Note: the PDK is modified. The flow below ran on IHP SG13G2 with a modified .lib file, in which the cells' delays, pin capacitances and power were randomly rescaled. The results are therefore not those of the original IHP SG13G2. The other PDK files (.lef, .gds, wire RC) are unchanged.

## src/rtl/uart_pkg.sv

```systemverilog
// Shared encodings for the parametrised UART transmitter: parity modes, FSM
// state codes and the baud divisor helper.
package uart_pkg;

    localparam int PAR_NONE = 0;
    localparam int PAR_ODD  = 1;
    localparam int PAR_EVEN = 2;

    localparam logic [2:0] ST_IDLE   = 3'd0;
    localparam logic [2:0] ST_START  = 3'd1;
    localparam logic [2:0] ST_DATA   = 3'd2;
    localparam logic [2:0] ST_PARITY = 3'd3;
    localparam logic [2:0] ST_STOP   = 3'd4;

    // Clocks per bit; truncates so the line runs marginally fast, never slow.
    function automatic int calc_div(input longint clk_freq, input longint baud);
        return int'(clk_freq / baud);
    endfunction

endpackage

```

## src/rtl/uart_tx_fifo.sv

```systemverilog
// Single-clock word FIFO in front of the UART framer; pop data is combinational from the head.
// A push while full is taken only when a pop frees the slot in the same cycle; flush empties it.
module uart_tx_fifo #(
    parameter int WIDTH = 8,
    parameter int DEPTH = 4
) (
    input  logic             clk,
    input  logic             rst,
    input  logic             flush,
    input  logic             push,
    input  logic [WIDTH-1:0] push_data,
    input  logic             pop,
    output logic [WIDTH-1:0] pop_data,
    output logic             full,
    output logic             empty
);

    localparam int AW = $clog2(DEPTH);

    logic [WIDTH-1:0] mem [DEPTH];
    logic [AW-1:0]    wr_ptr;
    logic [AW-1:0]    rd_ptr;
    logic [AW:0]      count;
    logic             do_push;
    logic             do_pop;

    assign full     = (count == (AW + 1)'(DEPTH));
    assign empty    = (count == '0);
    assign do_pop   = pop & ~empty;
    assign do_push  = push & (~full | do_pop);
    assign pop_data = mem[rd_ptr];

    always_ff @(posedge clk) begin
        if (rst || flush) begin
            wr_ptr <= '0;
            rd_ptr <= '0;
            count  <= '0;
        end else begin
            if (do_push) wr_ptr <= wr_ptr + 1'b1;
            if (do_pop)  rd_ptr <= rd_ptr + 1'b1;
            case ({do_push, do_pop})
                2'b10:   count <= count + 1'b1;
                2'b01:   count <= count - 1'b1;
                default: count <= count;
            endcase
        end
    end

    always_ff @(posedge clk) begin
        if (do_push) mem[wr_ptr] <= push_data;
    end

endmodule

```

## src/rtl/uart_tx_param.sv

```systemverilog
// Parametrised UART transmitter (start, DATA_BITS LSB first, optional parity, 1-2 stops); tx low 1 clk after accept.
// Accepts via valid/ready only while idle, or into a FIFO_DEPTH queue when UART_TX_FIFO_EN is defined.
module uart_tx_param
    import uart_pkg::*;
#(
    parameter int CLK_FREQ   = 50000000,
    parameter int BAUD       = 115200,
    parameter int DATA_BITS  = 8,
    parameter int PARITY     = 0,
    parameter int STOP_BITS  = 1,
    parameter int FIFO_DEPTH = 4
) (
    input  logic                 clk,
    input  logic                 rst,
    input  logic                 tx_en,
    input  logic                 in_valid,
    output logic                 in_ready,
    input  logic [DATA_BITS-1:0] in_data,
    output logic                 tx,
    output logic                 tx_busy,
    output logic                 tx_done
);

    localparam int              DIV       = calc_div(CLK_FREQ, BAUD);
    localparam int              CW        = (DIV > 2) ? $clog2(DIV) : 1;
    localparam logic [CW-1:0]   CNT_TOP   = CW'(DIV - 1);
    localparam int              BW        = $clog2(DATA_BITS);
    localparam logic [BW-1:0]   BIT_LAST  = BW'(DATA_BITS - 1);
    localparam logic            STOP_LAST = (STOP_BITS == 2);

    if (DIV < 2) begin : g_bad_div
        $error("uart_tx_param: CLK_FREQ/BAUD must be at least 2");
    end
    if (DATA_BITS < 5 || DATA_BITS > 9) begin : g_bad_width
        $error("uart_tx_param: DATA_BITS must be 5..9");
    end
    if (PARITY < PAR_NONE || PARITY > PAR_EVEN) begin : g_bad_parity
        $error("uart_tx_param: PARITY must be 0, 1 or 2");
    end
    if (STOP_BITS < 1 || STOP_BITS > 2) begin : g_bad_stop
        $error("uart_tx_param: STOP_BITS must be 1 or 2");
    end
    if (FIFO_DEPTH < 2 || (FIFO_DEPTH & (FIFO_DEPTH - 1)) != 0) begin : g_bad_depth
        $error("uart_tx_param: FIFO_DEPTH must be a power of two >= 2");
    end

    logic [2:0]           state;
    logic [CW-1:0]        cnt;
    logic [DATA_BITS-1:0] shreg;
    logic [BW-1:0]        bit_idx;
    logic                 stop_idx;
    logic                 par_bit;
    logic                 start;
    logic [DATA_BITS-1:0] start_data;

    function automatic logic parity_of(input logic [DATA_BITS-1:0] d);
        return (PARITY == PAR_ODD) ? ~^d : ^d;
    endfunction

`ifdef UART_TX_FIFO_EN
    logic                 fifo_full;
    logic                 fifo_empty;
    logic                 fifo_pop;
    logic [DATA_BITS-1:0] fifo_data;

    // A pop in the same cycle frees a slot, so a full queue can still take a word.
    assign fifo_pop   = tx_en & ~rst & (state == ST_IDLE) & ~fifo_empty;
    assign in_ready   = tx_en & ~rst & (~fifo_full | fifo_pop);
    assign start      = fifo_pop;
    assign start_data = fifo_data;

    uart_tx_fifo #(
        .WIDTH (DATA_BITS),
        .DEPTH (FIFO_DEPTH)
    ) u_fifo (
        .clk       (clk),
        .rst       (rst),
        .flush     (~tx_en),
        .push      (in_valid & in_ready),
        .push_data (in_data),
        .pop       (fifo_pop),
        .pop_data  (fifo_data),
        .full      (fifo_full),
        .empty     (fifo_empty)
    );
`else
    assign in_ready   = tx_en & ~rst & (state == ST_IDLE);
    assign start      = in_valid & in_ready;
    assign start_data = in_data;
`endif

    always_ff @(posedge clk) begin
        if (rst || !tx_en) begin
            state    <= ST_IDLE;
            cnt      <= '0;
            shreg    <= '0;
            bit_idx  <= '0;
            stop_idx <= 1'b0;
            par_bit  <= 1'b0;
            tx       <= 1'b1;
            tx_busy  <= 1'b0;
            tx_done  <= 1'b0;
        end else begin
            tx_done <= 1'b0;
            if (state == ST_IDLE) begin
                if (start) begin
                    shreg    <= start_data;
                    par_bit  <= parity_of(start_data);
                    cnt      <= '0;
                    bit_idx  <= '0;
                    stop_idx <= 1'b0;
                    state    <= ST_START;
                    tx       <= 1'b0;
                    tx_busy  <= 1'b1;
                end
            end else if (cnt != CNT_TOP) begin
                cnt <= cnt + 1'b1;
            end else begin
                // Terminal count: the next bit goes onto the line at this edge.
                cnt <= '0;
                case (state)
                    ST_START: begin
                        state <= ST_DATA;
                        tx    <= shreg[0];
                        shreg <= shreg >> 1;
                    end
                    ST_DATA: begin
                        if (bit_idx == BIT_LAST) begin
                            if (PARITY != PAR_NONE) begin
                                state <= ST_PARITY;
                                tx    <= par_bit;
                            end else begin
                                state <= ST_STOP;
                                tx    <= 1'b1;
                            end
                        end else begin
                            bit_idx <= bit_idx + 1'b1;
                            tx      <= shreg[0];
                            shreg   <= shreg >> 1;
                        end
                    end
                    ST_PARITY: begin
                        state <= ST_STOP;
                        tx    <= 1'b1;
                    end
                    ST_STOP: begin
                        if (stop_idx == STOP_LAST) begin
                            state   <= ST_IDLE;
                            tx_busy <= 1'b0;
                            tx_done <= 1'b1;
                        end else begin
                            stop_idx <= 1'b1;
                        end
                    end
                    default: begin
                        state <= ST_IDLE;
                        tx    <= 1'b1;
                    end
                endcase
            end
        end
    end

endmodule

```

## config.mk

```make
export PLATFORM = ihp-sg13g2
export DESIGN_NAME = uart_tx_param
export DESIGN_NICKNAME = d
export VERILOG_FILES = /design/src/rtl/uart_pkg.sv /design/src/rtl/uart_tx_fifo.sv /design/src/rtl/uart_tx_param.sv
export SDC_FILE = /design/constraint.sdc
export NUM_CORES = 1
export LEC_CHECK = 0
export BUFFER_PORTS_ARGS = -buffer_cell sg13g2_buf_2
export CAP_MARGIN = 20
export CORE_MARGIN = 17
export CORE_UTILIZATION = 53
export DETAILED_ROUTE_END_ITERATION = 16
export GPL_TIMING_DRIVEN = 0
export LIB_FILES = /design/modified/sg13g2_stdcell_typ_1p20V_25C.lib
export PLACE_DENSITY = 0.89
export SLEW_MARGIN = 20
export SYNTH_ARGS = -nofsm -noshare
export SYNTH_HDL_FRONTEND = slang
export SYNTH_SLANG_ARGS = --single-unit
export TNS_END_PERCENT = 10
```

## constraint.sdc

```tcl
create_clock -name clk -period 1.28 [get_ports clk]
set_clock_uncertainty 0.15 [all_clocks]
set_input_delay 0.192 -clock clk [delete_from_list [all_inputs] [get_ports clk]]
set_output_delay 0.192 -clock clk [all_outputs]
set_load 0.01 [all_outputs]
```

## ihp-sg13g2_excerpts/config.mk

```make
# Excerpt of ihp-sg13g2/config.mk
# A value set with ?= is a default, which the design's own settings replace.
export DONT_USE_CELLS += \
sg13g2_lgcp_1 \
sg13g2_sighold \
sg13g2_slgcp_1 \
sg13g2_dfrbp_2
export MIN_ROUTING_LAYER    ?= Metal2
export MAX_ROUTING_LAYER    ?= Metal5
```

## ihp-sg13g2_excerpts/tech.lef

```lef
# Excerpt of ihp-sg13g2/lef/sg13g2_tech.lef
LAYER Metal1
  TYPE ROUTING ;
  DIRECTION HORIZONTAL ;
  PITCH 0.42 ;
  WIDTH 0.16 ;
END Metal1
LAYER Metal2
  TYPE ROUTING ;
  DIRECTION VERTICAL ;
  PITCH 0.48 ;
  WIDTH 0.20 ;
END Metal2
LAYER Metal3
  TYPE ROUTING ;
  DIRECTION HORIZONTAL ;
  PITCH 0.42 ;
  WIDTH 0.20 ;
END Metal3
LAYER Metal4
  TYPE ROUTING ;
  DIRECTION VERTICAL ;
  PITCH 0.48 ;
  WIDTH 0.20 ;
END Metal4
LAYER Metal5
  TYPE ROUTING ;
  DIRECTION HORIZONTAL ;
  PITCH 0.42 ;
  WIDTH 0.20 ;
END Metal5
# Excerpt of ihp-sg13g2/lef/sg13g2_stdcell.lef
SITE CoreSite
  CLASS CORE ;
  SIZE 0.48 BY 3.78 ;
END CoreSite
```

## ihp-sg13g2_excerpts/setRC.tcl

```tcl
# Excerpt of ihp-sg13g2/setRC.tcl
# Resistance in kohm and capacitance in pF, per um of wire. Final timing uses extracted values instead.
set_layer_rc -layer Metal2 -resistance 2.53519E-03 -capacitance 1.69121E-04
set_layer_rc -layer Metal3 -resistance 1.54329E-03 -capacitance 1.82832E-04
set_layer_rc -layer Metal4 -resistance 6.31424E-04 -capacitance 1.66454E-04
set_layer_rc -layer Metal5 -resistance 6.84051E-04 -capacitance 8.57431E-05
set_wire_rc -signal -resistance 2.07259E-03 -capacitance 1.73072E-04
set_wire_rc -clock -resistance 2.48603E-03 -capacitance 1.44812E-04
```

## ihp-sg13g2_excerpts/modified/cells.lib

```liberty
/* modified .lib (not the original values) */
/* An excerpt, not the whole library; the values are the modified ones that the flow read. It holds,
   for a selection of cell families, the type with the most instances after synthesis of the first
   run. It also covers part of the worst setup path after synthesis of the first run. Some of that
   path's arcs have their delay table, with only the index points near the path's slews and loads.
   Further tables are examples, with their first few index points only. Other cells, attributes and
   tables are omitted. */
/* /design/modified/sg13g2_stdcell_typ_1p20V_25C.lib (modified) */
library (sg13g2_stdcell_typ_1p20V_25C) {
  delay_model : table_lookup;
  capacitive_load_unit (1,pf);
  leakage_power_unit : "1pW";
  time_unit : "1ns";
  voltage_unit : "1V";
  input_threshold_pct_fall : 50;
  input_threshold_pct_rise : 50;
  nom_voltage : 1.2;
  output_threshold_pct_fall : 50;
  output_threshold_pct_rise : 50;
  slew_lower_threshold_pct_fall : 20;
  slew_lower_threshold_pct_rise : 20;
  slew_upper_threshold_pct_fall : 80;
  slew_upper_threshold_pct_rise : 80;
  power_lut_template (POWER_7x7ds1) {
    variable_1 : input_transition_time;
    variable_2 : total_output_net_capacitance;
  }
  lu_table_template (TIMING_DELAY_7x7ds1) {
    variable_1 : input_net_transition;
    variable_2 : total_output_net_capacitance;
  }
  power_lut_template (passive_POWER_7x1ds1) {
    variable_1 : input_transition_time;
  }
  cell (sg13g2_a21oi_1) {
    area : 9.072;
    cell_leakage_power : 101.885;
    pin (Y) {
      direction : "output";
      function : "!((A1*A2)+B1)";
      max_capacitance : 0.3;
      timing () {
        related_pin : "A2";
        timing_sense : negative_unate;
        timing_type : combinational;
        cell_rise (TIMING_DELAY_7x7ds1) {
          index_1 ("0.0186, 0.0966, 0.174");
          index_2 ("0.001, 0.0234, 0.039");
          values ( \
            "0.0357146, 0.121193, 0.179919", \
            "0.0540309, 0.142764, 0.201581", \
            "0.0650884, 0.160859, 0.220243" \
          );
        }
      }
    }
    pin (A1) {
      direction : "input";
      capacitance : 0.00301392;
      rise_capacitance : 0.00298592;
      fall_capacitance : 0.00304192;
    }
    pin (A2) {
      direction : "input";
      capacitance : 0.00304949;
      rise_capacitance : 0.00309582;
      fall_capacitance : 0.00300316;
    }
    pin (B1) {
      direction : "input";
      capacitance : 0.00287829;
      rise_capacitance : 0.0029488;
      fall_capacitance : 0.00280779;
    }
  }
  cell (sg13g2_and4_1) {
    area : 14.5152;
    cell_leakage_power : 218.749;
    pin (X) {
      direction : "output";
      function : "(A*B*C*D)";
      max_capacitance : 0.3;
      timing () {
        related_pin : "A";
        timing_sense : positive_unate;
        timing_type : combinational;
        cell_rise (TIMING_DELAY_7x7ds1) {
          index_1 ("0.0186, 0.0966");
          index_2 ("0.001, 0.0234");
          values ( \
            "0.0841994, 0.145521", \
            "0.106456, 0.168286" \
          );
        }
      }
    }
    pin (A) {
      direction : "input";
      capacitance : 0.00182472;
      rise_capacitance : 0.00181443;
      fall_capacitance : 0.00183502;
    }
    pin (B) {
      direction : "input";
      capacitance : 0.00192176;
      rise_capacitance : 0.0019483;
      fall_capacitance : 0.00189521;
    }
    pin (C) {
      direction : "input";
      capacitance : 0.00191822;
      rise_capacitance : 0.00195193;
      fall_capacitance : 0.00188451;
    }
    pin (D) {
      direction : "input";
      capacitance : 0.00192435;
      rise_capacitance : 0.00196532;
      fall_capacitance : 0.00188336;
    }
  }
  cell (sg13g2_buf_1) {
    area : 7.2576;
    cell_leakage_power : 121.349;
    pin (X) {
      direction : "output";
      function : "A";
      max_capacitance : 0.3;
    }
    pin (A) {
      direction : "input";
      capacitance : 0.00251236;
      rise_capacitance : 0.00254493;
      fall_capacitance : 0.0024798;
    }
  }
  cell (sg13g2_buf_2) {
    area : 9.072;
    pin (X) {
      direction : "output";
      function : "A";
      max_capacitance : 0.6;
      timing () {
        related_pin : "A";
        timing_sense : positive_unate;
        timing_type : combinational;
        cell_rise (TIMING_DELAY_7x7ds1) {
          index_1 ("0.0186, 0.0966, 0.174");
          index_2 ("0.001, 0.0468");
          values ( \
            "0.0639179, 0.14387", \
            "0.1066, 0.187784", \
            "0.134216, 0.217089" \
          );
        }
      }
    }
    pin (A) {
      direction : "input";
      capacitance : 0.00290738;
      rise_capacitance : 0.00295593;
      fall_capacitance : 0.00285883;
    }
  }
  cell (sg13g2_dfrbpq_1) {
    area : 48.9888;
    cell_leakage_power : 413.518;
    pin (Q) {
      direction : "output";
      function : "IQ";
      max_capacitance : 0.3;
      timing () {
        related_pin : "CLK";
        timing_sense : non_unate;
        timing_type : rising_edge;
        cell_fall (TIMING_DELAY_7x7ds1) {
          index_1 ("0.0186, 0.0966");
          index_2 ("0.001, 0.0234");
          values ( \
            "0.135771, 0.184024", \
            "0.168867, 0.217231" \
          );
        }
      }
    }
    pin (CLK) {
      direction : "input";
      capacitance : 0.00268659;
      rise_capacitance : 0.00288027;
      fall_capacitance : 0.00246063;
      internal_power () {
        rise_power (passive_POWER_7x1ds1) {
          index_1 ("0.0186, 0.0966, 0.174");
          values ( \
            "0.00938978, 0.00906142, 0.00908386" \
          );
        }
      }
    }
    pin (D) {
      direction : "input";
      capacitance : 0.00137703;
      rise_capacitance : 0.00136724;
      fall_capacitance : 0.00138683;
    }
    pin (RESET_B) {
      direction : "input";
      capacitance : 0.00493406;
      rise_capacitance : 0.00494369;
      fall_capacitance : 0.00492603;
    }
    ff (IQ,IQN) {
      clear : "RESET_B'";
      clocked_on : "CLK";
      next_state : "D";
    }
  }
  cell (sg13g2_inv_1) {
    area : 5.4432;
    cell_leakage_power : 68.0435;
    pin (Y) {
      direction : "output";
      function : "!(A)";
      max_capacitance : 0.3;
      timing () {
        related_pin : "A";
        timing_sense : negative_unate;
        timing_type : combinational;
        cell_rise (TIMING_DELAY_7x7ds1) {
          index_1 ("0.0186, 0.0966, 0.174");
          index_2 ("0.001, 0.0234, 0.039");
          values ( \
            "0.0183026, 0.0755582, 0.114042", \
            "0.0354517, 0.113367, 0.153384", \
            "0.0440188, 0.143317, 0.188001" \
          );
        }
      }
    }
    pin (A) {
      direction : "input";
      capacitance : 0.00232263;
      rise_capacitance : 0.00236455;
      fall_capacitance : 0.00228073;
    }
  }
  cell (sg13g2_mux2_1) {
    area : 18.144;
    cell_leakage_power : 381.825;
    pin (X) {
      direction : "output";
      function : "(!S*A0)+(S*A1)";
      max_capacitance : 0.3;
      timing () {
        related_pin : "A0";
        timing_sense : positive_unate;
        timing_type : combinational;
        cell_rise (TIMING_DELAY_7x7ds1) {
          index_1 ("0.0186, 0.0966");
          index_2 ("0.001, 0.0234, 0.039");
          values ( \
            "0.0575442, 0.108982, 0.141314", \
            "0.0834113, 0.135091, 0.167494" \
          );
        }
      }
      internal_power () {
        related_pin : "S";
        rise_power (POWER_7x7ds1) {
          index_1 ("0.0186, 0.0966");
          index_2 ("0.001, 0.0234");
          values ( \
            "0.00707988, 0.00737675", \
            "0.00700864, 0.00729045" \
          );
        }
      }
    }
    pin (A0) {
      direction : "input";
      capacitance : 0.00286397;
      rise_capacitance : 0.0029077;
      fall_capacitance : 0.00282022;
    }
    pin (A1) {
      direction : "input";
      capacitance : 0.00297115;
      rise_capacitance : 0.00301471;
      fall_capacitance : 0.00292759;
    }
    pin (S) {
      direction : "input";
      capacitance : 0.00520182;
      rise_capacitance : 0.00524949;
      fall_capacitance : 0.00515415;
    }
  }
  cell (sg13g2_nand2_1) {
    area : 7.2576;
    cell_leakage_power : 64.9965;
    pin (Y) {
      direction : "output";
      function : "!(A*B)";
      max_capacitance : 0.3;
    }
    pin (A) {
      direction : "input";
      capacitance : 0.0023376;
      rise_capacitance : 0.00237139;
      fall_capacitance : 0.00230382;
    }
    pin (B) {
      direction : "input";
      capacitance : 0.00241228;
      rise_capacitance : 0.00250778;
      fall_capacitance : 0.00231676;
    }
  }
  cell (sg13g2_nand4_1) {
    area : 10.8864;
    pin (Y) {
      direction : "output";
      function : "!(A*B*C*D)";
      max_capacitance : 0.3;
      timing () {
        related_pin : "C";
        timing_sense : negative_unate;
        timing_type : combinational;
        cell_fall (TIMING_DELAY_7x7ds1) {
          index_1 ("0.0186, 0.0966, 0.174");
          index_2 ("0.001, 0.0234");
          values ( \
            "0.0490976, 0.159411", \
            "0.0650008, 0.178003", \
            "0.0761131, 0.194165" \
          );
        }
      }
    }
    pin (A) {
      direction : "input";
      capacitance : 0.00232553;
      rise_capacitance : 0.002351;
      fall_capacitance : 0.00230006;
    }
    pin (B) {
      direction : "input";
      capacitance : 0.00243838;
      rise_capacitance : 0.00251665;
      fall_capacitance : 0.00236009;
    }
    pin (C) {
      direction : "input";
      capacitance : 0.00245355;
      rise_capacitance : 0.00254212;
      fall_capacitance : 0.00236497;
    }
    pin (D) {
      direction : "input";
      capacitance : 0.00242947;
      rise_capacitance : 0.00252823;
      fall_capacitance : 0.00233071;
    }
  }
  cell (sg13g2_nor3_1) {
    area : 9.072;
    cell_leakage_power : 77.0181;
    pin (Y) {
      direction : "output";
      function : "!(A+B+C)";
      max_capacitance : 0.3;
      timing () {
        related_pin : "A";
        timing_sense : negative_unate;
        timing_type : combinational;
        cell_rise (TIMING_DELAY_7x7ds1) {
          index_1 ("0.0186, 0.0966");
          index_2 ("0.001, 0.0234, 0.039");
          values ( \
            "0.0698576, 0.250798, 0.375049", \
            "0.0931294, 0.275715, 0.400356" \
          );
        }
      }
    }
    pin (A) {
      direction : "input";
      capacitance : 0.00301098;
      rise_capacitance : 0.00297013;
      fall_capacitance : 0.00305182;
    }
    pin (B) {
      direction : "input";
      capacitance : 0.00302226;
      rise_capacitance : 0.00301265;
      fall_capacitance : 0.00303188;
    }
    pin (C) {
      direction : "input";
      capacitance : 0.00289876;
      rise_capacitance : 0.00297618;
      fall_capacitance : 0.00282134;
    }
  }
  cell (sg13g2_o21ai_1) {
    area : 9.072;
    cell_leakage_power : 169.698;
    pin (Y) {
      direction : "output";
      function : "!((A1+A2)*B1)";
      max_capacitance : 0.3;
      timing () {
        related_pin : "A2";
        timing_sense : negative_unate;
        timing_type : combinational;
        cell_rise (TIMING_DELAY_7x7ds1) {
          index_1 ("0.0186, 0.0966, 0.174");
          index_2 ("0.001, 0.0234, 0.039");
          values ( \
            "0.0520506, 0.192564, 0.288125", \
            "0.0782287, 0.224273, 0.320147", \
            "0.0966024, 0.255248, 0.351512" \
          );
        }
      }
      internal_power () {
        related_pin : "B1";
        rise_power (POWER_7x7ds1) {
          index_1 ("0.0186, 0.0966");
          index_2 ("0.001, 0.0234");
          values ( \
            "0.00165709, 0.00215961", \
            "0.00150703, 0.00192866" \
          );
        }
      }
    }
    pin (A1) {
      direction : "input";
      capacitance : 0.00316926;
      rise_capacitance : 0.00325633;
      fall_capacitance : 0.00308218;
    }
    pin (A2) {
      direction : "input";
      capacitance : 0.00314016;
      rise_capacitance : 0.00331589;
      fall_capacitance : 0.00296444;
    }
    pin (B1) {
      direction : "input";
      capacitance : 0.00301705;
      rise_capacitance : 0.00310164;
      fall_capacitance : 0.00293246;
    }
  }
  cell (sg13g2_or2_1) {
    area : 9.072;
    pin (X) {
      direction : "output";
      function : "(A+B)";
      max_capacitance : 0.3;
      timing () {
        related_pin : "A";
        timing_sense : positive_unate;
        timing_type : combinational;
        cell_fall (TIMING_DELAY_7x7ds1) {
          index_1 ("0.0186, 0.0966");
          index_2 ("0.001, 0.0234, 0.039");
          values ( \
            "0.107565, 0.182556, 0.224349", \
            "0.141622, 0.217567, 0.259397" \
          );
        }
      }
    }
    pin (A) {
      direction : "input";
      capacitance : 0.00185156;
      rise_capacitance : 0.00184448;
      fall_capacitance : 0.00185864;
    }
    pin (B) {
      direction : "input";
      capacitance : 0.00172284;
      rise_capacitance : 0.00176172;
      fall_capacitance : 0.00168395;
    }
  }
  cell (sg13g2_or3_1) {
    area : 12.7008;
    cell_leakage_power : 131.677;
    pin (X) {
      direction : "output";
      function : "(A+B+C)";
      max_capacitance : 0.3;
    }
    pin (A) {
      direction : "input";
      capacitance : 0.00194567;
      rise_capacitance : 0.00195361;
      fall_capacitance : 0.00193775;
    }
    pin (B) {
      direction : "input";
      capacitance : 0.00189572;
      rise_capacitance : 0.00192328;
      fall_capacitance : 0.00186816;
    }
    pin (C) {
      direction : "input";
      capacitance : 0.00180231;
      rise_capacitance : 0.00187454;
      fall_capacitance : 0.00173009;
    }
  }
  cell (sg13g2_or4_1) {
    area : 14.5152;
    pin (X) {
      direction : "output";
      function : "(A+B+C+D)";
      max_capacitance : 0.3;
      timing () {
        related_pin : "A";
        timing_sense : positive_unate;
        timing_type : combinational;
        cell_fall (TIMING_DELAY_7x7ds1) {
          index_1 ("0.0186, 0.0966");
          index_2 ("0.001, 0.0234, 0.039");
          values ( \
            "0.216137, 0.317019, 0.364652", \
            "0.246512, 0.347369, 0.395836" \
          );
        }
      }
    }
    pin (A) {
      direction : "input";
      capacitance : 0.00194089;
      rise_capacitance : 0.00195076;
      fall_capacitance : 0.00193101;
    }
    pin (B) {
      direction : "input";
      capacitance : 0.00187286;
      rise_capacitance : 0.00189919;
      fall_capacitance : 0.00184654;
    }
    pin (C) {
      direction : "input";
      capacitance : 0.00184829;
      rise_capacitance : 0.00188653;
      fall_capacitance : 0.00181007;
    }
    pin (D) {
      direction : "input";
      capacitance : 0.00178672;
      rise_capacitance : 0.00186493;
      fall_capacitance : 0.00170851;
    }
  }
  cell (sg13g2_tiehi) {
    area : 7.2576;
    cell_leakage_power : 66.1954;
    pin (L_HI) {
      direction : "output";
      function : "1";
    }
  }
  cell (sg13g2_xnor2_1) {
    area : 14.5152;
    cell_leakage_power : 157.761;
    pin (Y) {
      direction : "output";
      function : "!(A^B)";
      max_capacitance : 0.3;
      timing () {
        related_pin : "A";
        timing_sense : non_unate;
        timing_type : combinational;
        cell_rise (TIMING_DELAY_7x7ds1) {
          index_1 ("0.0186, 0.0966");
          index_2 ("0.001, 0.0234, 0.039");
          values ( \
            "0.0397092, 0.136083, 0.201733", \
            "0.0598146, 0.159566, 0.225482" \
          );
        }
      }
    }
    pin (A) {
      direction : "input";
      capacitance : 0.00455365;
      rise_capacitance : 0.00458053;
      fall_capacitance : 0.00452677;
    }
    pin (B) {
      direction : "input";
      capacitance : 0.00412153;
      rise_capacitance : 0.00413878;
      fall_capacitance : 0.00410428;
    }
  }
}
```

Results with the modified .lib:
# Word-level counts from Yosys, hierarchy flattened
# Cells that the tools add are included.
[totals]
n_memories = 0
out_inout_bits = 4
input_bits = 12
rom_bits = 0
mem_bits_rw = 0
ff_bits = 27
latchBits = 0
[op_classes]
magnitude_cmp = 0
n_eq_ne = 14
multipliers = 0
n_reduce_logical = 13
add_sub_neg = 2
div = 0
shifts = 0
mux = 34
n_bitwise = 5
[op_table]
columns = ["cell", "n"]
rows = [
  ["$mux W8", 4],
  ["$mux W3", 10],
  ["$mux W9", 3],
  ["$pmux W8 S2", 1],
  ["$reduce_and A4 Y1", 4],
  ["$mux W1", 14],
  ["$pmux W3 S4", 1],
  ["$add A9 B1 Y9 const B", 1],
  ["$ne A3 B3 Y1 const B", 3],
  ["$ne A9 B9 Y1 const B", 1],
  ["$ne A2 B2 Y1 const B", 4],
  ["$eq A3 B2 Y1 const B", 2],
  ["$eq A3 B3 Y1 const B", 2],
  ["$reduce_and A3 Y1", 2],
  ["$reduce_bool A2 Y1", 2],
  ["$reduce_or A4 Y1", 1],
  ["$add A3 B1 Y3 const B", 1],
  ["$and A1 B1 Y1", 3],
  ["$eq A3 B1 Y1 const B", 1],
  ["$logic_not A3 Y1", 1],
  ["$pmux W1 S3", 1],
  ["$reduce_bool A3 Y1", 1],
  ["$ne A2 B1 Y1 const B", 1],
  ["$not A1 Y1", 2],
  ["other kinds (2)", 2],
]

# Depth between registers and ports, before layout
# Gate-level depths: netlist of the first run.
[logic_depth]
ltp_word = 6
mapped_depth = 7

# Worst setup path after synthesis of the first run
# OpenSTA, ideal clock, no wires.
[synth_path]
path_type = "register -> register"
startpoint = "reg cnt[2]"
endpoint = "reg state[2]"
setup_time_ps = 106
required_ps = 1024
stages_incl_launch_ff = 7
slack_ps = 39
path_buffers = 1
arrival_ps = 985
path_cell_list = "dfrbpq_1 or2_1 or4_1 o21ai_1 buf_2 nand4_1 a21oi_1"
[synth_via]
elab_chain_len = 3
[synth_rtl]
columns = ["item", "line_no", "text"]
rows = [
  ["from (decl)", "uart_tx_param.sv:48", "logic [CW-1:0] cnt;"],
  ["from (signal assigned)", "uart_tx_param.sv:117", "cnt <= cnt + 1'b1;"],
  ["$ne A9 B9 Y1", "uart_tx_param.sv:116", "end else if (cnt != CNT_TOP) begin"],
  ["$ne A2 B2 Y1 (no source line)", "-", ""],
  ["$reduce_and A4 Y1 (no source line)", "-", ""],
  ["to (signal assigned)", "uart_tx_param.sv:112", "state <= ST_START;"],
  ["to (signal assigned)", "uart_tx_param.sv:123", "state <= ST_DATA;"],
  ["to (signal assigned)", "uart_tx_param.sv:130", "state <= ST_PARITY;"],
  ["to (decl)", "uart_tx_param.sv:47", "logic [2:0] state;"],
]
# No other way between the ends.
# A chain may end at the register's enable or synchronous reset.

# Worst setup path in the final report of the first run
[layout_path]
startpoint = "reg cnt[2]"
endpoint = "reg shreg[4]"
[layout_via]
elab_chain_len = 3
[layout_rtl]
columns = ["item", "line_no", "text"]
rows = [
  ["$ne A9 B9 Y1", "uart_tx_param.sv:116", ""],
  ["$ne A2 B2 Y1 (no source line)", "-", ""],
  ["$reduce_and A4 Y1 (no source line)", "-", ""],
  ["to (signal assigned)", "uart_tx_param.sv:107", "shreg <= start_data;"],
  ["to (signal assigned)", "uart_tx_param.sv:125", "shreg <= shreg >> 1;"],
  ["to (signal assigned)", "uart_tx_param.sv:139", "shreg <= shreg >> 1;"],
  ["to (decl)", "uart_tx_param.sv:49", "logic [DATA_BITS-1:0] shreg;"],
]
# No other way between the ends.

# Cells and area after synthesis of the first run, for the excerpt's cell types
[synth_cells_by_type]
columns = ["lib_cell", "n", "area_um2"]
rows = [
  ["dfrbpq_1", 26, 1273.7],
  ["o21ai_1", 20, 181.4],
  ["nand2_1", 19, 137.9],
  ["nand4_1", 12, 130.6],
  ["a21oi_1", 12, 108.9],
  ["nor3_1", 10, 90.7],
  ["mux2_1", 8, 145.2],
  ["buf_1", 7, 50.8],
  ["inv_1", 5, 27.2],
  ["and4_1", 2, 29.0],
  ["xnor2_1", 2, 29.0],
  ["or3_1", 2, 25.4],
  ["buf_2", 2, 18.1],
  ["or2_1", 2, 18.1],
  ["or4_1", 1, 14.5],
  ["tiehi", 1, 7.3],
  ["types not in the excerpt (16)", 41, 424.5],
  ["total", 172, 2712.5],
]

# Worst setup path after synthesis of the first run, arc by arc
# OpenSTA, ideal clock, no wires.
[synth_launch]
path_type = "register -> register"
launch_clk_at_ns = 0.0000
[synth_path_arcs]
columns = ["lib_cell", "pins", "edge_in_out", "input_transition_ns", "fanout", "output_load_pF", "arc_delay_ns", "out_arrival_ns"]
rows = [
  ["dfrbpq_1", "CLK->Q", "rise->fall", 0.0000, 5, 0.0129, 0.1535, 0.1535],
  ["or2_1", "A->X", "fall->fall", 0.0428, 2, 0.0078, 0.1408, 0.2943],
  ["or4_1", "A->X", "fall->fall", 0.0485, 3, 0.0082, 0.2604, 0.5547],
  ["o21ai_1", "A2->Y", "fall->rise", 0.0682, 5, 0.0130, 0.1457, 0.7004],
  ["buf_2", "A->X", "rise->rise", 0.1474, 10, 0.0258, 0.1693, 0.8697],
  ["nand4_1", "C->Y", "rise->fall", 0.0760, 1, 0.0030, 0.0708, 0.9405],
  ["a21oi_1", "A2->Y", "fall->rise", 0.0498, 1, 0.0014, 0.0445, 0.9850],
]
[synth_path_end]
arrival_ns = 0.9850
required_ns = 1.0238
slack_ns = 0.0388

Results with the modified .lib:
==> out/results.txt, run 1 <==
R2R cell count -> 7
Unrepaired setup endpoints after global routing -> yes
WP data required -> 1250 ps
# clock sinks -> 26
Final worst slack -> -61.71 ps
Critical Path Fanout Max -> 8
Most used cell, CP -> o21ai_1
Final worst-path cycle share -> 1.048
Max incr delay on CP -> 210 ps
Total core area -> 0.004834 sq mm
Max Slew Vio Count -> 0
CTS tree -> done
Area growth syn-to-layout -> 26.62%
WL/cell -> 21.23 um
Die width -> 105.5 um
# H-tree levels -> 2
Register area share after synthesis -> 0.4696
Inserted Clock Buffers -> 5
Status -> complete, but fails checks
Peak VDD IR -> 4321 uV
Setup violators final -> 12
Port-buffer cells -> 15
Bufs and invs on worst path -> 2
Most frequent cell after synthesis -> dfrbpq_1
RD Place Congestion -> 0.4708
Final #Nets -> 257
Synth top cells by count -> 26 x dfrbpq_1, 20 x o21ai_1, 19 x nand2_1, 12 x a21oi_1, 12 x nand4_1
Launch point of the worst path -> cnt[2]$_SDFFE_PP0P_
Final Hold Viols -> 0
Post-synthesis cell type count -> 32
Setup crit end -> shreg[4]$_SDFFE_PP0P_
Max-Cap Viols -> 0
Initial drt markers -> 110
Routed wl Metal3 -> 2.167 mm
Max-slew headroom -> 0.8829
WL Metal2 -> 2.712 mm
Initial antenna violation count -> 0
Total track usage -> 0.06784
Max clock buf depth -> 2
Delay-heaviest family, CP -> simple AND/OR/NAND/NOR gates
PwrDens -> 393.1 mW/mm^2
Mean post-synth cell area -> 15.77 sq um
Final non-filler cell total -> 245
R2r endpoint -> shreg[4]$_SDFFE_PP0P_
Worst R2R Start -> cnt[2]$_SDFFE_PP0P_
Largest net degree at the start of global routing -> 9
Cell area after layout -> 0.003435 sq mm
Total Die Area -> 0.01114 sq mm
CP arrival -> 1320 ps
Area leader, netlist -> dfrbpq_1
CP cell instances -> or2_1 -> or4_1 -> o21ai_1 -> buf_2 -> buf_8 -> nand4_1 -> o21ai_1
Placed Instances -> 221
Pleak -> 115.3 nW
Yosys top cell area share -> 0.4696
Failing checks -> negative setup slack
Tap cells -> 0
CP max-delay cell -> or4_1
Fraction of layout cells with a size suffix above 1 -> 0.2204
Root Buffer -> buf_4
Clock Latency Late Sink -> 240 ps
Hold path cells -> 3
Diode count -> 0
Reg2Reg Setup Slack -> -60 ps
Cell Area, Synth -> 0.002713 sq mm
Hold Crit Class -> input pin to flip-flop
Tmin final -> 1342 ps
Post-synthesis sequential element count -> 26
Post-Synthesis Cells -> 172
Routed wire length -> 5.202 mm
Metal4 routed WL -> 322 um
Clk slew on worst S/H paths -> 60 ps
WP depth -> 7
Total gr overflow -> 0
Drt first pass iters -> 4
Synth area leaders -> dfrbpq_1 47%, o21ai_1 6.7%, mux2_1 5.4%, nand2_1 5.1%, nand4_1 4.8%
Rows -> 18
Actual slew at the worst max-slew pin -> 293.6 ps
Fmax -> 0.7453 GHz
DP HPWL -> 3.740 mm
Startpoint class of the critical path -> flip-flop
I/O pins -> 16
DIE HEIGHT -> 105.5 um
Starting Density -> 0.5612
Area after DPL -> 0.003095 sq mm
Via count -> 1472
DR vias/cell -> 6.008
Max-fanout violation count -> 0
Antenna-violating nets left -> 0
Critical path class -> flip-flop to flip-flop
First-pass GRT wire length -> 8.186 mm
Prevailing post-synth register cell -> dfrbpq_1
Yosys warns -> 1
Number of global-route vias before repair -> 1353
Drt drc -> 0
Worst Setup End Kind -> flip-flop
registers in the layout, indices dropped and copies added, names as in the netlist:
name / count
bit_idx: 3
state: 3
tx_busy: 1
cnt: 9
shreg: 8
tx: 1
tx_done: 1
layout by cell type (no fill, tap or decap), types with 2 or more instances in the layout:
cell type / instances
a21oi_1: 11
a22oi_1: 2
and4_1: 2
buf_1: 20
buf_2: 26
buf_4: 7
buf_8: 4
dfrbpq_1: 18
dfrbpq_2: 8
inv_1: 5
mux2_1: 8
nand2_1: 19
nand2b_1: 6
nand3_1: 8
nand3b_1: 2
nand4_1: 12
nor2_1: 8
nor2b_1: 3
nor3_1: 8
nor3_2: 3
o21ai_1: 20
or2_1: 2
or3_1: 2
tiehi: 26
xnor2_1: 2
layout make-up:
class                      instances  area (sq um)
fill                             232          1399
multi-input combinational        129          1323
sequential                        26          1288
timing repair buffer              44         448.2
tie                               26         188.7
clock buffer                       7         90.72
buffer                             8         68.95
inverter                           5         27.22
metal layers:
layer,up-vias,GRT usage,share of wire
Metal1,758,-,-
Metal2,652,0.1878,0.52
Metal3,62,0.09470,0.42
Metal4,0,0.0008818,0.062
Metal5,-,0,0
stage by stage:
stage	total power, mW	TNS [ps]	hold slack (ps)	utilization	setup WS [ps]
floorplan	1.008	0	69.51	-	38.81
finish	1.350	-390.0	24.75	0.7106	-61.71
global placement	1.034	-1417	83.68	0.6269	-141.6
global route	1.398	-1666	21.50	0.7106	-157.1
detailed placement	1.040	-6544	82.36	0.6404	-411.6
CTS	1.355	-49.06	11.04	0.7023	-16.67
worst reg2reg max path, stage by stage (launching register included):
cell	delay, ps
dfrbpq_2	180
or2_1	130
or4_1	210
o21ai_1	170
buf_2	170
buf_8	100
nand4_1	70
o21ai_1	50
worst min-delay path by stage:
stage                            start                       to  slack [ps]
6_report                         tx_en  bit_idx[0]$_SDFFE_PP0P_          20
2_1_floorplan  bit_idx[2]$_SDFFE_PP0P_  bit_idx[2]$_SDFFE_PP0P_          70
5_1_grt                          tx_en  bit_idx[0]$_SDFFE_PP0P_          20
4_1_cts                          tx_en  bit_idx[0]$_SDFFE_PP0P_          10
3_3_place_gp     shreg[2]$_SDFFE_PP0P_    shreg[2]$_SDFFE_PP0P_          80
3_5_place_dp   bit_idx[2]$_SDFFE_PP0P_  bit_idx[2]$_SDFFE_PP0P_          80
repair_timing:
| item | in CTS | in global routing |
|---|---|---|
| resized for setup | 22 | 10 |
| pin swaps | 6 | 10 |
| endpoints found under the hold margin | 1 | 0 |
| hold buffers | 1 | 0 |
| setup endpoints to repair | 26 | 21 |
| setup buffers | 18 | 2 |
logic make-up (layout without fill, tap and decap cells):
logic type,after synthesis,count (layout),share of synthesized area
AO/OA/AOI/OAI,35,35,0.1197
XOR/XNOR,2,2,0.01070
buffers and inverters,16,64,0.04950
flip-flops,26,26,0.4696
multiplexers,8,8,0.05351
other,1,26,0.002676
AND/OR/NAND/NOR,84,84,0.2943
power by group:
| group | switching [mW] | total, mW | internal (mW) |
|---|---|---|---|
| registers | 0.00400 | 0.939 | 0.935 |
| clock network | 0.180 | 0.307 | 0.127 |
| logic | 0.0606 | 0.104 | 0.0435 |
No activity file was read; power rests on OpenSTA's default activity.
==> run 2, diff against run 1 <==
Settings changed: BUFFER_PORTS_ARGS -buffer_cell sg13g2_buf_2 to -buffer_cell sg13g2_buf_1.
Results with the modified .lib:
==> run 2 against run 1 <==
Effect of this change: the flow still finishes with violations (negative setup slack); clock power fell by 2%; sequential cell count did not move; non-clock buffer count fell by 4; design area fell by 2.1%; utilization fell by 1.5 points; fmax rose by 1.3%; combinational power fell by 4%; critical path type unchanged.
==> out/results.txt, run 2 (synthesis results as in run 1) <==
Status -> complete, but fails checks
Failing checks -> negative setup slack
Pleak -> 118.0 nW (+2.3%)
CTS tree -> done
CP cell instances -> nand3b_1 -> or4_1 -> o21ai_1 -> buf_2 -> buf_8 -> nand4_1 -> o21ai_1
Diode count -> 0 (unchanged)
Most used cell, CP -> o21ai_1
WL/cell -> 20.86 um (-1.8%)
Final #Nets -> 253 (-1.6%)
Critical Path Fanout Max -> 8 (unchanged)
CP max-delay cell -> or4_1
Die width -> 105.5 um (unchanged)
Area of the multi-input gates -> 0.001315 sq mm (-0.55%)
Cell area after layout -> 0.003364 sq mm (-2.1%)
Setup crit end -> shreg[6]$_SDFFE_PP0P_
Clk slew on worst S/H paths -> 60 ps (about the same)
Tmin final -> 1325 ps (-16.76 ps)
Area growth syn-to-layout -> 24.01%
Antenna-violating nets left -> 0 (unchanged)
RD Place Congestion -> 0.4711 (about the same)
Placed Instances -> 221 (unchanged)
Inserted Clock Buffers -> 5 (unchanged)
Total core area -> 0.004834 sq mm (unchanged)
Leading cell type in the layout, fill and taps excluded -> buf_1
Actual slew at the worst max-slew pin -> 316.0 ps (+22.40 ps)
Max Slew Vio Count -> 0 (unchanged)
PwrDens -> 398.3 mW/mm^2 (+1.3%)
Max-Cap Viols -> 0 (unchanged)
Max FFs per register -> 9 (unchanged)
Post-layout util -> 0.6959 (-0.01464)
Drt drc -> 0 (unchanged)
Total Die Area -> 0.01114 sq mm (unchanged)
Rows -> 18 (unchanged)
Setup violators final -> 10 (-2)
Drt first pass iters -> 4 (unchanged)
Max-slew headroom -> 0.8740 (-0.008934)
Final Hold Viols -> 0 (unchanged)
Number of fill cells in the layout -> 242 (+4.3%)
CP arrival -> 1290 ps (-30 ps)
Largest regs -> cnt: 9 flops, shreg: 8 flops
R2R cell count -> 7 (unchanged)
Via count -> 1413 (-4.0%)
R2r endpoint -> shreg[6]$_SDFFE_PP0P_
Launch point of the worst path -> cnt[6]$_SDFFE_PP0P_
Final non-filler cell total -> 241 (-1.6%)
Unrepaired setup endpoints after global routing -> yes
Worst Setup End Kind -> flip-flop
Clock Latency Late Sink -> 240 ps (about the same)
DIE HEIGHT -> 105.5 um (unchanged)
Largest net degree at the start of global routing -> 9 (unchanged)
Max clock buf depth -> 2 (unchanged)
WP data required -> 1240 ps (about the same)
Reg2Reg Setup Slack -> -40 ps (+20 ps)
Worst R2R Start -> cnt[6]$_SDFFE_PP0P_
Total track usage -> 0.06461 (-0.003230)
# clock sinks -> 26 (unchanged)
Starting Density -> 0.5612 (unchanged)
First-pass GRT wire length -> 7.840 mm (-4.2%)
DR vias/cell -> 5.863 (-2.4%)
Final worst slack -> -44.95 ps (+16.76 ps)
DP HPWL -> 3.510 mm (-6.2%)
Root Buffer -> buf_4
# H-tree levels -> 2 (unchanged)
Most flops, register -> cnt
Fmax -> 0.7547 GHz (+1.3%)
Routed wire length -> 5.027 mm (-3.4%)
Reg area -> 0.001288 sq mm (unchanged)
Number of global-route vias before repair -> 1311 (-3.1%)
Area after DPL -> 0.003068 sq mm (-0.88%)
Peak VDD IR -> 4161 uV (-3.7%)
Initial antenna violation count -> 0 (unchanged)
I/O pins -> 16 (unchanged)
Max-fanout violation count -> 0 (unchanged)
Total gr overflow -> 0 (unchanged)
Most frequent cells in the layout -> 35 x buf_1, 26 x tiehi, 20 x o21ai_1, 19 x nand2_1, 18 x dfrbpq_1
Hold Crit Class -> input pin to flip-flop
Critical path class -> flip-flop to flip-flop
Tap cells -> 0 (unchanged)
Final worst-path cycle share -> 1.035 (-0.01309)
Fraction of layout cells with a size suffix above 1 -> 0.1411 (-0.07933)
Port-buffer cells -> 15 (unchanged)
Initial drt markers -> 142 (+29%)
Startpoint class of the critical path -> flip-flop
Max incr delay on CP -> 270 ps (+60 ps)
[run 2: worst min path at each step]
stage / startpoint / end / slack [ps] / depth (start not counted)
after floorplan: bit_idx[2]$_SDFFE_PP0P_ / bit_idx[2]$_SDFFE_PP0P_ / 70 / 2
after global placement: bit_idx[2]$_SDFFE_PP0P_ / bit_idx[2]$_SDFFE_PP0P_ / 80 / 2
after detailed placement: shreg[0]$_SDFFE_PP0P_ / shreg[0]$_SDFFE_PP0P_ / 90 / 2
after CTS: tx_en / tx_done$_SDFF_PP0_ / 20 / 3
after global routing: tx_en / bit_idx[0]$_SDFFE_PP0P_ / 30 / 3
final: tx_en / bit_idx[0]$_SDFFE_PP0P_ / 30 / 3
[run 2: power breakdown]
group	total (mW)	internal, mW	switching, mW
logic	0.100	0.0398	0.0604
registers	0.939	0.935	0.00412
clock network	0.301	0.127	0.174
total	1.34	1.10	0.238
[run 2: routing by layer]
| layer | routed length [um] | vias up | share of wire | global-route usage |
|---|---|---|---|---|
| Metal1 | - | 749 | - | - |
| Metal2 | 2706 | 604 | 0.54 | 0.1768 |
| Metal3 | 1986 | 60 | 0.40 | 0.09238 |
| Metal4 | 334 | 0 | 0.066 | 0 |
| Metal5 | 0 | - | 0 | 0 |
[run 2: critical path, delay by kind of cell (launching register included)]
family                 cells  cell delay (ps)
AOI/OAI and AO/OA          2              210
DFF                        1              170
and+or+nand+nor            3              430
buffers and inverters      2              250
[run 2: through the flow]
stage          hold slack, ps  setup slack [ps]  total power, mW  setup TNS [ps]
2_1_floorplan           69.51             38.81            1.008               0
3_3_place_gp            79.71            -155.2            1.030           -1521
3_5_place_dp            87.57            -404.4            1.035           -5798
4_1_cts                 23.39            -30.56            1.338          -101.7
5_1_grt                 26.04            -110.2            1.386          -829.1
6_report                33.05            -44.95            1.340          -210.4
[run 2: layout make-up]
cell class | instances | area share
sequential | 26 | 0.3830
tie | 26 | 0.05609
multi-input combinational | 129 | 0.3910
timing repair buffer | 40 | 0.1143
buffer | 8 | 0.02050
clock buffer | 7 | 0.02697
inverter | 5 | 0.008091
[run 2: timing repair]
item	in CTS	in global routing
cloned	0	0
resized for setup	21	8
hold endpoints to repair	1	0
pin swaps	6	9
setup buffers	12	3
hold buffers	1	0
endpoints found under the setup margin	26	20
==> run 3, diff against run 2 <==
--- a/constraint.sdc
+++ b/constraint.sdc
@@ -3,3 +3,3 @@
 set_input_delay 0.192 -clock clk [delete_from_list [all_inputs] [get_ports clk]]
 set_output_delay 0.192 -clock clk [all_outputs]
-set_load 0.01 [all_outputs]
+set_load 0.05 [all_outputs]
Results with the modified .lib:
==> run 3 against run 2 <==
Effect of this change: combinational power increased by 15%; critical path depth unchanged; the run still ends with negative setup slack unresolved; routed wire length grew 9.1%; clock power barely moved; power rose by 1.2%; sequential power barely moved; via count increased by 6.9%.
==> out/results.txt, run 3 (synthesis results as in run 1) <==
Status -> complete, but fails checks
Failing checks -> negative setup slack
Max-fanout violation count -> 0 (unchanged)
Startpoint class of the critical path -> flip-flop
Final Hold Viols -> 0 (unchanged)
Final non-filler cell total -> 241 (unchanged)
PwrDens -> 395.8 mW/mm^2 (-0.63%)
Max-slew headroom -> 0.8738 (about the same)
Pre-CTS setup slack -> -267.9 ps (+136.5 ps)
Unrepaired setup endpoints after global routing -> yes
Initial drt markers -> 203 (+43%)
Clock Latency Late Sink -> 230 ps (about the same)
WL/cell -> 22.75 um (+9.1%)
Number of fill cells in the layout -> 223 (-7.9%)
Placed Instances -> 221 (unchanged)
Hold Crit Class -> input pin to flip-flop
Most frequent cells in the layout -> 28 x buf_1, 26 x tiehi, 21 x dfrbpq_1, 20 x o21ai_1, 19 x nand2_1
Delay-heaviest family, CP -> simple AND/OR/NAND/NOR gates
CTS tree -> done
Final worst slack -> -109.9 ps (-64.97 ps)
Initial antenna violation count -> 0 (unchanged)
Pleak -> 116.3 nW (-1.4%)
Final worst-path cycle share -> 1.086 (+0.05076)
Tap cells -> 0 (unchanged)
Worst hold slack -> 35.96 ps (+2.911 ps)
Largest net degree at the start of global routing -> 9 (unchanged)
Drt first pass iters -> 4 (unchanged)
Root Buffer -> buf_4
Largest regs -> cnt: 9 flops, shreg: 8 flops
Fmax -> 0.7195 GHz (-4.7%)
Max clock buf depth -> 2 (unchanged)
Rows -> 18 (unchanged)
Area growth syn-to-layout -> 26.35%
Routed wire length -> 5.482 mm (+9.1%)
Area of the multi-input gates -> 0.001325 sq mm (+0.69%)
I/O pins -> 16 (unchanged)
Pwr Total -> 1.356 mW (+1.2%)
Clk slew on worst S/H paths -> 50 ps (about the same)
Actual slew at the worst max-slew pin -> 316.5 ps (+0.4997 ps)
DR vias/cell -> 6.270 (+6.9%)
Setup violators final -> 17 (+7)
Port-buffer cells -> 15 (unchanged)
Inserted Clock Buffers -> 5 (unchanged)
DIE HEIGHT -> 105.5 um (unchanged)
Most flops, register -> cnt
Post-layout util -> 0.7091 (+0.01314)
Final #Nets -> 253 (unchanged)
Drt drc -> 0 (unchanged)
Critical path class -> flip-flop to flip-flop
Total track usage -> 0.06936 (+0.004751)
Reg area -> 0.001283 sq mm (-0.42%)
Max-Cap Viols -> 0 (unchanged)
Tmin final -> 1390 ps (+64.97 ps)
RD Place Congestion -> 0.4696 (-0.32%)
Total gr overflow -> 0 (unchanged)
CP cell instances -> or2_1 -> or4_1 -> o21ai_1 -> buf_2 -> buf_8 -> nand4_1 -> a21oi_1
First-pass GRT wire length -> 8.344 mm (+6.4%)
Total core area -> 0.004834 sq mm (unchanged)
Peak VDD IR -> 4331 uV (+4.1%)
Die width -> 105.5 um (unchanged)
Max incr delay on CP -> 280 ps (about the same)
Antenna-violating nets left -> 0 (unchanged)
Max Slew Vio Count -> 0 (unchanged)
Leading cell type in the layout, fill and taps excluded -> buf_1
Max FFs per register -> 9 (unchanged)
Total Die Area -> 0.01114 sq mm (unchanged)
Worst Setup End Kind -> flip-flop
Critical Path Fanout Max -> 3 (-5)
CP max-delay cell -> or4_1
DP HPWL -> 3.577 mm (+1.9%)
Diode count -> 0 (unchanged)
Fraction of layout cells with a size suffix above 1 -> 0.1618 (+0.02075)
Via count -> 1511 (+6.9%)
# clock sinks -> 26 (unchanged)
CP arrival -> 1360 ps (+70 ps)
Starting Density -> 0.5612 (unchanged)
Number of global-route vias before repair -> 1394 (+6.3%)
WP data required -> 1250 ps (about the same)
# H-tree levels -> 2 (unchanged)
Bufs and invs on worst path -> 2 (unchanged)
[run 3: changes by cell type in the layout (fill, tap and decap cells not counted), moves of 2 or more]
cell / before / now
nor3_2: 2 / 4
buf_2: 7 / 12
buf_4: 7 / 5
dfrbpq_2: 8 / 5
buf_8: 4 / 8
dfrbpq_1: 18 / 21
nor3_1: 9 / 7
buf_1: 35 / 28
[run 3: cell type report]
class                           instances  area share
Buffer                                  9     0.02700
Clock buffer                            7     0.02647
Inverter                                5    0.007941
Multi-Input combinational cell        129      0.3864
Sequential cell                        26      0.3743
Tie cell                               26     0.05506
Timing Repair Buffer                   39      0.1228
[run 3: worst min-delay path: cells and delay by family]
kind / cells / cell delay, ps
buf+inv: 1 / 70
simple gates: 2 / 130
[run 3: final timing paths]
path / from / end / slack, ps / depth (start not counted)
setup / recovery: cnt[2]$_SDFFE_PP0P_ / state[1]$_SDFFE_PP0P_ / -110 / 7
setup reg to reg: cnt[2]$_SDFFE_PP0P_ / state[1]$_SDFFE_PP0P_ / -110 / 7
hold / removal: tx_en / bit_idx[0]$_SDFFE_PP0P_ / 40 / 3
hold reg to reg: shreg[0]$_SDFFE_PP0P_ / shreg[0]$_SDFFE_PP0P_ / 100 / 2
[run 3: metal layers]
metal | routed length [um] | vias up | track usage
Metal5 | 0 | - | 0
Metal4 | 584 | 0 | 0.0008818
Metal3 | 2075 | 97 | 0.09371
Metal2 | 2822 | 664 | 0.1962
Metal1 | - | 750 | -
[run 3: power breakdown]
| group | total, mW | switching, mW | internal (mW) |
|---|---|---|---|
| Sequential | 0.939 | 0.00422 | 0.935 |
| Combinational | 0.115 | 0.0692 | 0.0453 |
| Clock | 0.303 | 0.176 | 0.127 |
[run 3: metrics by stage]
step / instance area [sq um] / setup TNS, ps
final: 3427 / -1131
after floorplan: 2898 / 0
after global routing: 3427 / -2009
after CTS: 3351 / -239.2
after detailed placement: 3072 / -4485
after global placement: 3006 / -981.9
[run 3: timing repair]
item / 4_1_cts / 5_1_grt
endpoints found under the setup margin: 26 / 21
endpoints found under the hold margin: 1 / 0
hold buffers: 1 / 0
pin swaps: 5 / 11
setup buffers: 10 / 4
gates resized for setup: 25 / 10
